<file path="src/rtl/cdb_arbitro.sv">
// Common Data Bus arbiter: buffers one result per functional unit and broadcasts at most one per cycle.
// Define CDB_RR_EN for round-robin grant; otherwise the lowest pending index wins.
module cdb_arbitro #(
  parameter int N_UF   = 3,
  parameter int DATA_W = 16,
  parameter int TAG_W  = 4,
  parameter int DEST_W = 3,
  parameter int IDX_W  = 3
) (
  input  logic                     clock,
  input  logic                     resetn,
  input  logic [N_UF-1:0]          uf_pronto,
  input  logic [N_UF*DATA_W-1:0]   uf_valor,
  input  logic [N_UF*TAG_W-1:0]    uf_tag,
  input  logic [N_UF*DEST_W-1:0]   uf_dest,
  output logic [N_UF-1:0]          uf_ocupado,
  output logic                     cdb_valido,
  output logic [DATA_W-1:0]        cdb_valor,
  output logic [TAG_W-1:0]         cdb_tag,
  output logic [DEST_W-1:0]        cdb_dest,
  output logic [IDX_W-1:0]         cdb_uf,
  output logic                     erro_overflow
);

  // Handshake: uf_pronto[i] is a one-cycle valid with no ready; uf_ocupado[i] tells issue
  // logic that unit i's holding register is full, and a pulse arriving then is dropped
  // (flagged on erro_overflow) unless unit i is granted on that same edge.

  logic [N_UF-1:0]   hold_v;
  logic [DATA_W-1:0] hold_valor [N_UF];
  logic [TAG_W-1:0]  hold_tag   [N_UF];
  logic [DEST_W-1:0] hold_dest  [N_UF];

  logic              gnt_found;
  logic [IDX_W-1:0]  gnt_idx;
  logic [N_UF-1:0]   gnt_oh;

`ifdef CDB_RR_EN
  localparam logic [IDX_W-1:0] LAST_IDX = IDX_W'(N_UF - 1);
  logic [IDX_W-1:0] ptr;

  // Search starts at ptr and wraps at N_UF, not at 2^IDX_W.
  always_comb begin
    int j;
    j         = 0;
    gnt_found = 1'b0;
    gnt_idx   = '0;
    gnt_oh    = '0;
    for (int k = 0; k < N_UF; k++) begin
      j = int'(ptr) + k;
      if (j >= N_UF) j = j - N_UF;
      if (!gnt_found && hold_v[j]) begin
        gnt_found = 1'b1;
        gnt_idx   = IDX_W'(j);
        gnt_oh[j] = 1'b1;
      end
    end
  end

  always_ff @(posedge clock or negedge resetn) begin
    if (!resetn) begin
      ptr <= '0;
    end else if (gnt_found) begin
      ptr <= (gnt_idx == LAST_IDX) ? '0 : gnt_idx + IDX_W'(1);
    end
  end
`else
  always_comb begin
    gnt_found = 1'b0;
    gnt_idx   = '0;
    gnt_oh    = '0;
    for (int k = 0; k < N_UF; k++) begin
      if (!gnt_found && hold_v[k]) begin
        gnt_found = 1'b1;
        gnt_idx   = IDX_W'(k);
        gnt_oh[k] = 1'b1;
      end
    end
  end
`endif

  // Registered CDB; payload fields keep their last value when nothing is granted.
  always_ff @(posedge clock or negedge resetn) begin
    if (!resetn) begin
      cdb_valido <= 1'b0;
      cdb_valor  <= '0;
      cdb_tag    <= '0;
      cdb_dest   <= '0;
      cdb_uf     <= '0;
    end else begin
      cdb_valido <= gnt_found;
      if (gnt_found) begin
        cdb_valor <= hold_valor[gnt_idx];
        cdb_tag   <= hold_tag[gnt_idx];
        cdb_dest  <= hold_dest[gnt_idx];
        cdb_uf    <= gnt_idx;
      end
    end
  end

  // A capture on the grant edge wins over the clear, so back-to-back results are not lost.
  always_ff @(posedge clock or negedge resetn) begin
    if (!resetn) begin
      hold_v        <= '0;
      erro_overflow <= 1'b0;
      for (int i = 0; i < N_UF; i++) begin
        hold_valor[i] <= '0;
        hold_tag[i]   <= '0;
        hold_dest[i]  <= '0;
      end
    end else begin
      for (int i = 0; i < N_UF; i++) begin
        if (uf_pronto[i] && (!hold_v[i] || gnt_oh[i])) begin
          hold_v[i]     <= 1'b1;
          hold_valor[i] <= uf_valor[i*DATA_W +: DATA_W];
          hold_tag[i]   <= uf_tag[i*TAG_W +: TAG_W];
          hold_dest[i]  <= uf_dest[i*DEST_W +: DEST_W];
        end else if (gnt_oh[i]) begin
          hold_v[i] <= 1'b0;
        end else if (uf_pronto[i]) begin
          erro_overflow <= 1'b1;
        end
      end
    end
  end

  assign uf_ocupado = hold_v;

endmodule

</file>
<file path="config.mk">
export PLATFORM = ihp-sg13g2
export DESIGN_NAME = cdb_arbitro
export DESIGN_NICKNAME = d
export VERILOG_FILES = /design/src/rtl/cdb_arbitro.sv
export SDC_FILE = /design/constraint.sdc
export NUM_CORES = 1
export LEC_CHECK = 0
export BUFFER_PORTS_ARGS = -buffer_cell sg13g2_buf_2
export CORE_MARGIN = 20
export CORE_UTILIZATION = 30
export DETAILED_ROUTE_END_ITERATION = 6
export GPL_ROUTABILITY_DRIVEN = 0
export PLACE_DENSITY_LB_ADDON = 0.3
export SYNTH_ARGS = -nofsm -noshare
export SYNTH_HDL_FRONTEND = slang
export SYNTH_SLANG_ARGS = --single-unit
export TNS_END_PERCENT = 20
</file>
<file path="constraint.sdc">
create_clock -name clock -period 2.75 [get_ports clock]
set_input_delay 0.275 -clock clock [delete_from_list [all_inputs] [get_ports clock]]
set_output_delay 0.275 -clock clock [all_outputs]
set_load 0.1 [all_outputs]
</file>
==> impl_metrics.toml, run 1 <==
[outcome]
outcome = "finished, violations left"
violations = "fanout limit"

[floorplanning]
start_util_pct = 30.8
rows = 40
die_w_um = 195
ioPinCount = 105
dieArea_sq_um = 38000
nWellTaps = 0
core_sq_um = 23400
dieHeight_um = 195

[timing]
setup_viol_count_final = 0
worst_clock_skew_ns = 0.00404
worst_pin_slew_ns = 0.263
fmax_ghz = 0.659
setup_tns_ns = 0
period_needed_ns = 1.52
final_hold_viol_count = 0
post-route-period-util_pct = 55.2
drv_slew = 0
whs_ns = 0.160
drv_fanout = 1
max_slew_margin_pct = 89.5
rsz0062_at_grt = "no"

[routing]
vias = 2638
wl_metal3_um = 6530
top_layer = "Metal4"
wl_metal4_um = 135
first_iter_violations = 114
drt-metal2-wl_um = 8500
wl_um = 15200
dr.pass1.iters = 4
drc = 0
ant_nets = 0
wl_per_cell_um = 35.3
via_per_inst = 6.13

[logic_synthesis]
yosysSeqAreaShare_pct = 67.4
yosysWarnings = 1
syn_nets = 352
synth_area_sq_um = 7190
ys_ff_latch = 99
syn_inst = 278
synth.avg_cell_area_sq_um = 25.9
synth.distinct_cells = 19

[clock_network]
clock_path_buffers = 2
clk_pin_slew_ns = 0.03
cts_tree = "built"
cts_sinks = 99
cts_buffers = 17
ctsRootBufferMaster = "buf_8"
hold_buffers = 0
cts_resized = 0
cts.htree.levels = 4
clk_latency_ns = 0.30
cts_setup_buffers = 0

[global_routing]
antenna_found_initial = 0
first_global_vias = 2964
grt_pass1_wl_um = 22600
grt_util_all_layers_pct = 5.49
grt_max_degree = 17
gr-total-overflow = 0

[power_and_ir_drop]
ir_drop_mv = 8.05
p_leak_nw = 960
power_density_nw_per_um2 = 450
finalPower_mw = 4.06

[critical_path]
required_ns = 2.48
start_kind = "flip-flop"
cp_max_fo = 8
setup.worst_path.end_class = "output port"
arrival_ns = 1.24
crit_type = "flip-flop to output port"

[layout]
nets = 493
drive_above_1_share_pct = 28.6
stdcell_count = 430
area_growth_pct = 25.5
final_core_util_pct = 38.6
diodes = 0

[worst_hold_path]
holdCritPathClass = "input port to flip-flop"

[place]
dp.cells = 400
dpl.hpwl_um = 12200
io_buffers = 103

[job]
maxCapViolations = 0
-- area by class of cell --
class | instances | area (sq um)
inverters | 3 | 16.3
tie cells | 1 | 7.26
clock buffers | 17 | 749
flip-flops and latches | 99 | 4850
clock inverters | 13 | 70.8
repair buffers | 144 | 1230
fillers | 1423 | 14300
multi-input cells | 153 | 2100
-- layer usage --
| layer | vias up | global-route usage, % |
|---|---|---|
| Metal1 | 1402 | - |
| Metal2 | 1214 | 14.2 |
| Metal3 | 22 | 8.43 |
| Metal4 | 0 | 0 |
| Metal5 | - | 0 |
-- worst max-delay path, cell delays in order, from the launching register on --
cell and delay, ns:
dfrbpq_1 0.26, buf_1 0.21, buf_1 0.20, buf_2 0.27
-- synth_stat cells --
library cell  count  area (sq um)
inv_1             3          16.3
nand2_1           3          21.8
nand2_2           1          10.9
buf_8             3          70.8
nand2b_1          1          9.07
buf_2             5          45.4
mux2_1           69          1250
nor3_1            1          9.07
nor2b_2           1          12.7
nor2b_1           1          9.07
o21ai_1          25           227
nand3_1           1          9.07
a22oi_1          46           499
tielo             1          7.26
nor2_1            2          14.5
dfrbpq_1         99          4850
buf_1            14           102
a21oi_1           1          9.07
nor3_2            1          16.3
-- final timing paths --
check,startpoint,end,slack [ns],depth (start not counted)
setup / recovery,uf_ocupado[0],uf_ocupado[0],1.23,3
hold / removal,uf_pronto[1],uf_ocupado[1],0.16,2
setup reg to reg,uf_ocupado[0],hold_valor[11],1.39,5
hold reg to reg,hold_tag[1],hold_tag[1],0.31,1
max in group asynchronous,resetn,hold_valor[43],1.79,4
min in group asynchronous,resetn,uf_ocupado[1],0.19,1
-- metrics by stage --
step / worst slack, ns / area, sq um
floorplan: 1.45 / 7190
global placement: 1.38 / 8210
detailed placement: 1.38 / 8210
CTS: 1.19 / 9030
global route: 1.13 / 9030
finish: 1.23 / 9030
-- kinds of logic (layout without fill, tap and decap cells) --
| logic type | count (synthesis) | after routing | synth area share, % |
|---|---|---|---|
| buf+inv | 25 | 177 | 3.26 |
| compound gates | 72 | 72 | 10.2 |
| mux | 69 | 69 | 17.4 |
| other cells | 1 | 1 | 0.101 |
| simple gates | 12 | 12 | 1.56 |
| flops | 99 | 99 | 67.4 |
-- power by group --
group | total [mW] | internal, mW | switching [mW]
Sequential | 2.27 | 2.19 | 0.0791
Combinational | 0.490 | 0.183 | 0.307
Clock | 1.31 | 0.884 | 0.424
Total | 4.06 | 3.25 | 0.810
-- cells in the final DEF, fill, tap and decap left out, drive strengths merged --
| cell | count |
|---|---|
| a21oi | 1 |
| mux2 | 69 |
| a22oi | 46 |
| nand2b | 1 |
| nor2 | 2 |
| nand2 | 4 |
| dfrbpq | 99 |
| nand3 | 1 |
| tielo | 1 |
| buf | 161 |
| nor2b | 2 |
| nor3 | 2 |
| inv | 16 |
| o21ai | 25 |
-- state kept, by name (all words and copies together) (netlist names) --
signal / flops
uf_ocupado: 3
hold_valor: 48
cdb_uf: 2
cdb_valor: 16
hold_dest: 9
cdb_tag: 4
erro_overflow: 1
hold_tag: 12
cdb_valido: 1
cdb_dest: 3
Note: power is estimated with default switching activity, not from simulation.
==> run 2: changes to the inputs <==
- ABC_AREA: unset -> 1
- clock period: 2.75 -> 1.3 ns (I/O delays scaled with it)
==> impl_metrics.toml, run 2 <==
[outcome]
violations = "fanout limit"
outcome = "finished, violations left"

[timing]
period_needed_ns = 1.09
setup_tns_ns = 0
max_slew_margin_pct = 89.9
worst_pin_slew_ns = 0.254
worst_clock_skew_ns = 0.0203
setup_viol_count_final = 0
whs_ns = 0.0101
fmax_ghz = 0.920
fin_ws_ns = 0.213
drv_slew = 0
final_hold_viol_count = 0
post-route-period-util_pct = 83.6
drv_fanout = 1
rsz0062_at_grt = "no"

[floorplanning]
dieHeight_um = 203
dieArea_sq_um = 41200
core_sq_um = 25800
die_w_um = 203
ioPinCount = 105
start_util_pct = 30.9
rows = 42
nWellTaps = 0

[global_routing]
antenna_found_initial = 0
grt_max_degree = 17
grt_pass1_wl_um = 25400
top_usage_layer = "Metal2"
grt_use_metal3_pct = 9.24
first_global_vias = 3698
gr-total-overflow = 0
metal4_usage_pct = 0
use_metal2_pct = 13.4
grt_util_all_layers_pct = 5.55

[logic_synthesis]
syn_nets = 498
yosysTopAreaCellShare_pct = 60.8
synth.avg_cell_area_sq_um = 18.8
yosysWarnings = 1
yosys.cell_count.top_type = "nand2_1"
yosys-top-cells-count = "nand2_1 (110), dfrbpq_1 (99), o21ai_1 (50)"
yosysSeqAreaShare_pct = 60.8
synth.distinct_cells = 16
synth_area_sq_um = 7980
ys.flop_type = "dfrbpq_1"
syn_inst = 424
ys_ff_latch = 99
yosys-top-cells-area = "dfrbpq_1 (61%), mux2_1 (10%), nand2_1 (10%)"
yosys.area.top_type = "dfrbpq_1"

[clock_network]
clock_path_buffers = 2
hold_buffers = 25
ctsRootBufferMaster = "buf_8"
clk_latency_ns = 0.31
cts_sinks = 99
clk_pin_slew_ns = 0.03
cts_setup_buffers = 0
cts_tree = "built"
cts.htree.levels = 4
cts_resized = 0
cts_buffers = 17

[layout]
final_cell_mix = "nand2_1 (110), buf_2 (106), dfrbpq_1 (98)"
nFillCells = 1530
layout_commonest_cell = "nand2_1"
multiInputGateArea_sq_um = 2660
largest_reg_flops = 48
area_growth_pct = 34.1
top_register = "hold_valor"
reg_top3 = "hold_valor: 48 flops, cdb_valor: 16 flops, hold_tag: 12 flops"
register_area_sq_um = 4850
nets = 695
final_core_util_pct = 41.4
diodes = 0
drive_above_1_share_pct = 22.9

[routing]
via_per_inst = 5.47
first_iter_violations = 121
drc = 0
dr.pass1.iters = 4
vias = 3456
wl_um = 17200
wl_per_cell_um = 27.3
ant_nets = 0

[power_and_ir_drop]
ir_drop_mv = 13.2
p_leak_nw = 1030
power_density_nw_per_um2 = 827

[place]
place_ws_ns = 0.215
io_buffers = 103
dpl.hpwl_um = 13800

[critical_path]
setup.worst_path.end_class = "output port"
required_ns = 1.17
start_kind = "flip-flop"
arrival_ns = 0.96
crit_type = "flip-flop to output port"
cp_max_fo = 8

[worst_hold_path]
holdCritPathClass = "input port to flip-flop"

[job]
maxCapViolations = 0
## run 2: cell count changes after synthesis, sizes merged, moves of 2 or more
cell	change
o21ai	+25
nor2b	-2
mux2	-23
nor3	-2
inv	+27
nand3	+45
a22oi	-46
nand2	+117
buf	+5
## run 2: metrics by stage
step                std cells  cell area [sq um]  power, mW
CTS                       610              10300       8.87
finish                    632              10700       8.85
detailed placement        555               9110       6.03
global placement          555               9110       6.01
global route              632              10700       9.14
floorplan                 424               7980       5.62
## run 2: worst max-delay path: stages (launching register included)
cell and delay [ns]:
dfrbpq_2 0.22, buf_1 0.18, buf_2 0.27
## run 2: final cells by class
type / instances / share of cell area, %
Clock buffer: 17 / 7.00
Clock inverter: 13 / 0.661
Inverter: 30 / 1.54
Multi-Input combinational cell: 267 / 24.9
Sequential cell: 99 / 45.3
Tie cell: 1 / 0.0678
Timing Repair Buffer: 205 / 20.5
## run 2: cell families after synthesis
family          share of synthesized area, %
compound gates                          5.80
other cells                           0.0910
buf+inv                                 5.78
mux                                     10.5
simple gates                            17.1
flops                                   60.8
## run 2: routing by layer
| metal | wire length [um] | vias to the layer above | part of all wire (%) |
|---|---|---|---|
| Metal1 | - | 1883 | - |
| Metal2 | 9130 | 1519 | 53 |
| Metal3 | 7790 | 54 | 45 |
| Metal4 | 312 | 0 | 1.8 |
| Metal5 | 0 | - | 0 |
## run 2: worst paths after layout
path                                  endpoint  slack (ns)  depth (start not counted)          start
worst min register to register     cdb_dest[1]        0.30                          2    cdb_dest[1]
worst max-delay path             uf_ocupado[1]        0.21                          2  uf_ocupado[1]
max in group asynchronous        cdb_valor[13]        0.75                          3         resetn
min in group asynchronous          hold_tag[3]        0.10                          1         resetn
worst max register to register    cdb_valor[4]        0.23                          7  uf_ocupado[0]
worst min-delay path            hold_valor[10]        0.01                          3   uf_valor[42]
## run 2: power breakdown
part / switching [mW] / internal, mW / total (mW)
Combinational: 0.840 / 0.464 / 1.30
Clock: 0.909 / 1.87 / 2.78
Sequential: 0.136 / 4.62 / 4.76
==> run 3: changes to the inputs <==
- clock period: 1.3 -> 1.1 ns (I/O delays scaled with it)
==> impl_metrics.toml, run 3 (synthesized netlist as in run 2, its figures left out) <==
[routing]
wl_metal4_um = 376
dr.pass1.iters = 4
wl_um = 17400
via_per_inst = 5.50
drt-metal2-wl_um = 9360
drc = 0
ant_nets = 0
vias = 3570
first_iter_violations = 197
wl_per_cell_um = 26.8
wl_metal3_um = 7640

[floorplanning]
core_sq_um = 25800
dieHeight_um = 203
die_w_um = 203
start_util_pct = 30.9
ioPinCount = 105
rows = 42
dieArea_sq_um = 41200
nWellTaps = 0

[place]
place_ws_ns = 0.0456
io_buffers = 103
dpl.hpwl_um = 13900
placed_area_sq_um = 9140

[layout]
top_register = "hold_valor"
reg_top3 = "hold_valor: 48 flops, cdb_valor: 16 flops, hold_tag: 12 flops"
final_cell_mix = "buf_2 (120), nand2_1 (109), dfrbpq_1 (96)"
diodes = 0
largest_reg_flops = 48
drive_above_1_share_pct = 25.0
final_core_util_pct = 42.4
layout_commonest_cell = "buf_2"
area_growth_pct = 37.4
nets = 712
stdcell_area_sq_um = 11000
nFillCells = 1556

[clock_network]
cts_tree = "built"
clock_path_buffers = 2
clk_pin_slew_ns = 0.03
ctsRootBufferMaster = "buf_8"
cts_setup_buffers = 0
cts.htree.levels = 4
clk_latency_ns = 0.30
cts_buffers = 17
cts_sinks = 99

[outcome]
violations = "fanout limit"
outcome = "finished, violations left"

[critical_path]
slowest_delay_ns = 0.22
arrival_ns = 1.22
required_ns = 1.28
setup.worst_path.end_class = "flip-flop"
crit_type = "flip-flop to flip-flop"
crit_family = "buffers and inverters"
path_cells = "nor2_2 -> buf_2 -> nand2_2 -> buf_4 -> buf_4 -> nand3_1 -> nand2_1 -> nand2_1"
start_kind = "flip-flop"
critPathBufInv = 3
cpMaxStageDelayCell = "dfrbpq_2"
cp_max_fo = 8

[timing]
fin_ws_ns = 0.0640
drv_slew = 0
fmax_ghz = 0.965
setup_tns_ns = 0
drv_fanout = 1
rsz0062_at_grt = "yes"
period_needed_ns = 1.04
max_slew_margin_pct = 90.7
setup_viol_count_final = 0
post-route-period-util_pct = 94.2
final_hold_viol_count = 0
worst_clock_skew_ns = 0.00237
worst_pin_slew_ns = 0.232

[global_routing]
grt_pass1_wl_um = 26300
antenna_found_initial = 0
grt_max_degree = 17
gr-total-overflow = 0
grt_util_all_layers_pct = 5.64
first_global_vias = 3872

[power_and_ir_drop]
power_density_nw_per_um2 = 958
ir_drop_mv = 9.14
p_leak_nw = 1010

[job]
maxCapViolations = 0

[worst_hold_path]
holdCritPathClass = "input port to flip-flop"
==> run 3: path summary, 6_finish.rpt <==
check / endpoint / cells past startpoint / slack (ns) / from
min in group asynchronous: hold_tag[1] / 1 / 0.07 / resetn
max in group asynchronous: hold_tag[8] / 3 / 0.66 / resetn
worst min register to register: cdb_tag[2] / 2 / 0.29 / cdb_tag[2]
worst max register to register: cdb_valor[4] / 8 / 0.06 / uf_ocupado[1]
worst max-delay path: cdb_valor[4] / 8 / 0.06 / uf_ocupado[1]
worst min-delay path: hold_tag[9] / 2 / 0.01 / uf_tag[1]
==> run 3: per-stage QoR <==
stage	std cells	hold slack (ns)	power, mW
5_1_grt	649	0.0000672	10.8
6_report	649	0.0127	10.5
3_3_place_gp	559	0.276	7.12
2_1_floorplan	424	0.203	6.65
4_1_cts	645	0.000346	10.6
3_5_place_dp	559	0.276	7.14
==> run 3: cell type report <==
class | instances | area [sq um] | share of cell area, %
tie | 1 | 7.26 | 0.0662
inverter | 30 | 165 | 1.51
timing repair buffer | 222 | 2450 | 22.4
sequential | 99 | 4860 | 44.3
multi-input combinational | 267 | 2670 | 24.3
clock buffer | 17 | 749 | 6.83
clock inverter | 13 | 70.8 | 0.645
==> run 3: routing by layer <==
metal / GRT usage (%) / part of all wire, % / vias up
Metal1: - / - / 1913
Metal5: 0 / 0 / -
Metal2: 14.0 / 54 / 1604
Metal3: 9.03 / 44 / 53
Metal4: 0.0958 / 2.2 / 0
==> run 3: power by group <==
part / total, mW / internal, mW / switching, mW
combinational: 1.58 / 0.580 / 1.01
sequential: 5.63 / 5.47 / 0.163
clock: 3.29 / 2.21 / 1.08
total: 10.5 / 8.26 / 2.25
==> run 3: what timing repair did <==
item                                    in CTS  in global routing
hold endpoints to repair                    56                  4
endpoints found under the setup margin       0                 12
gates resized for setup                      0                  7
hold buffers                                56                  4
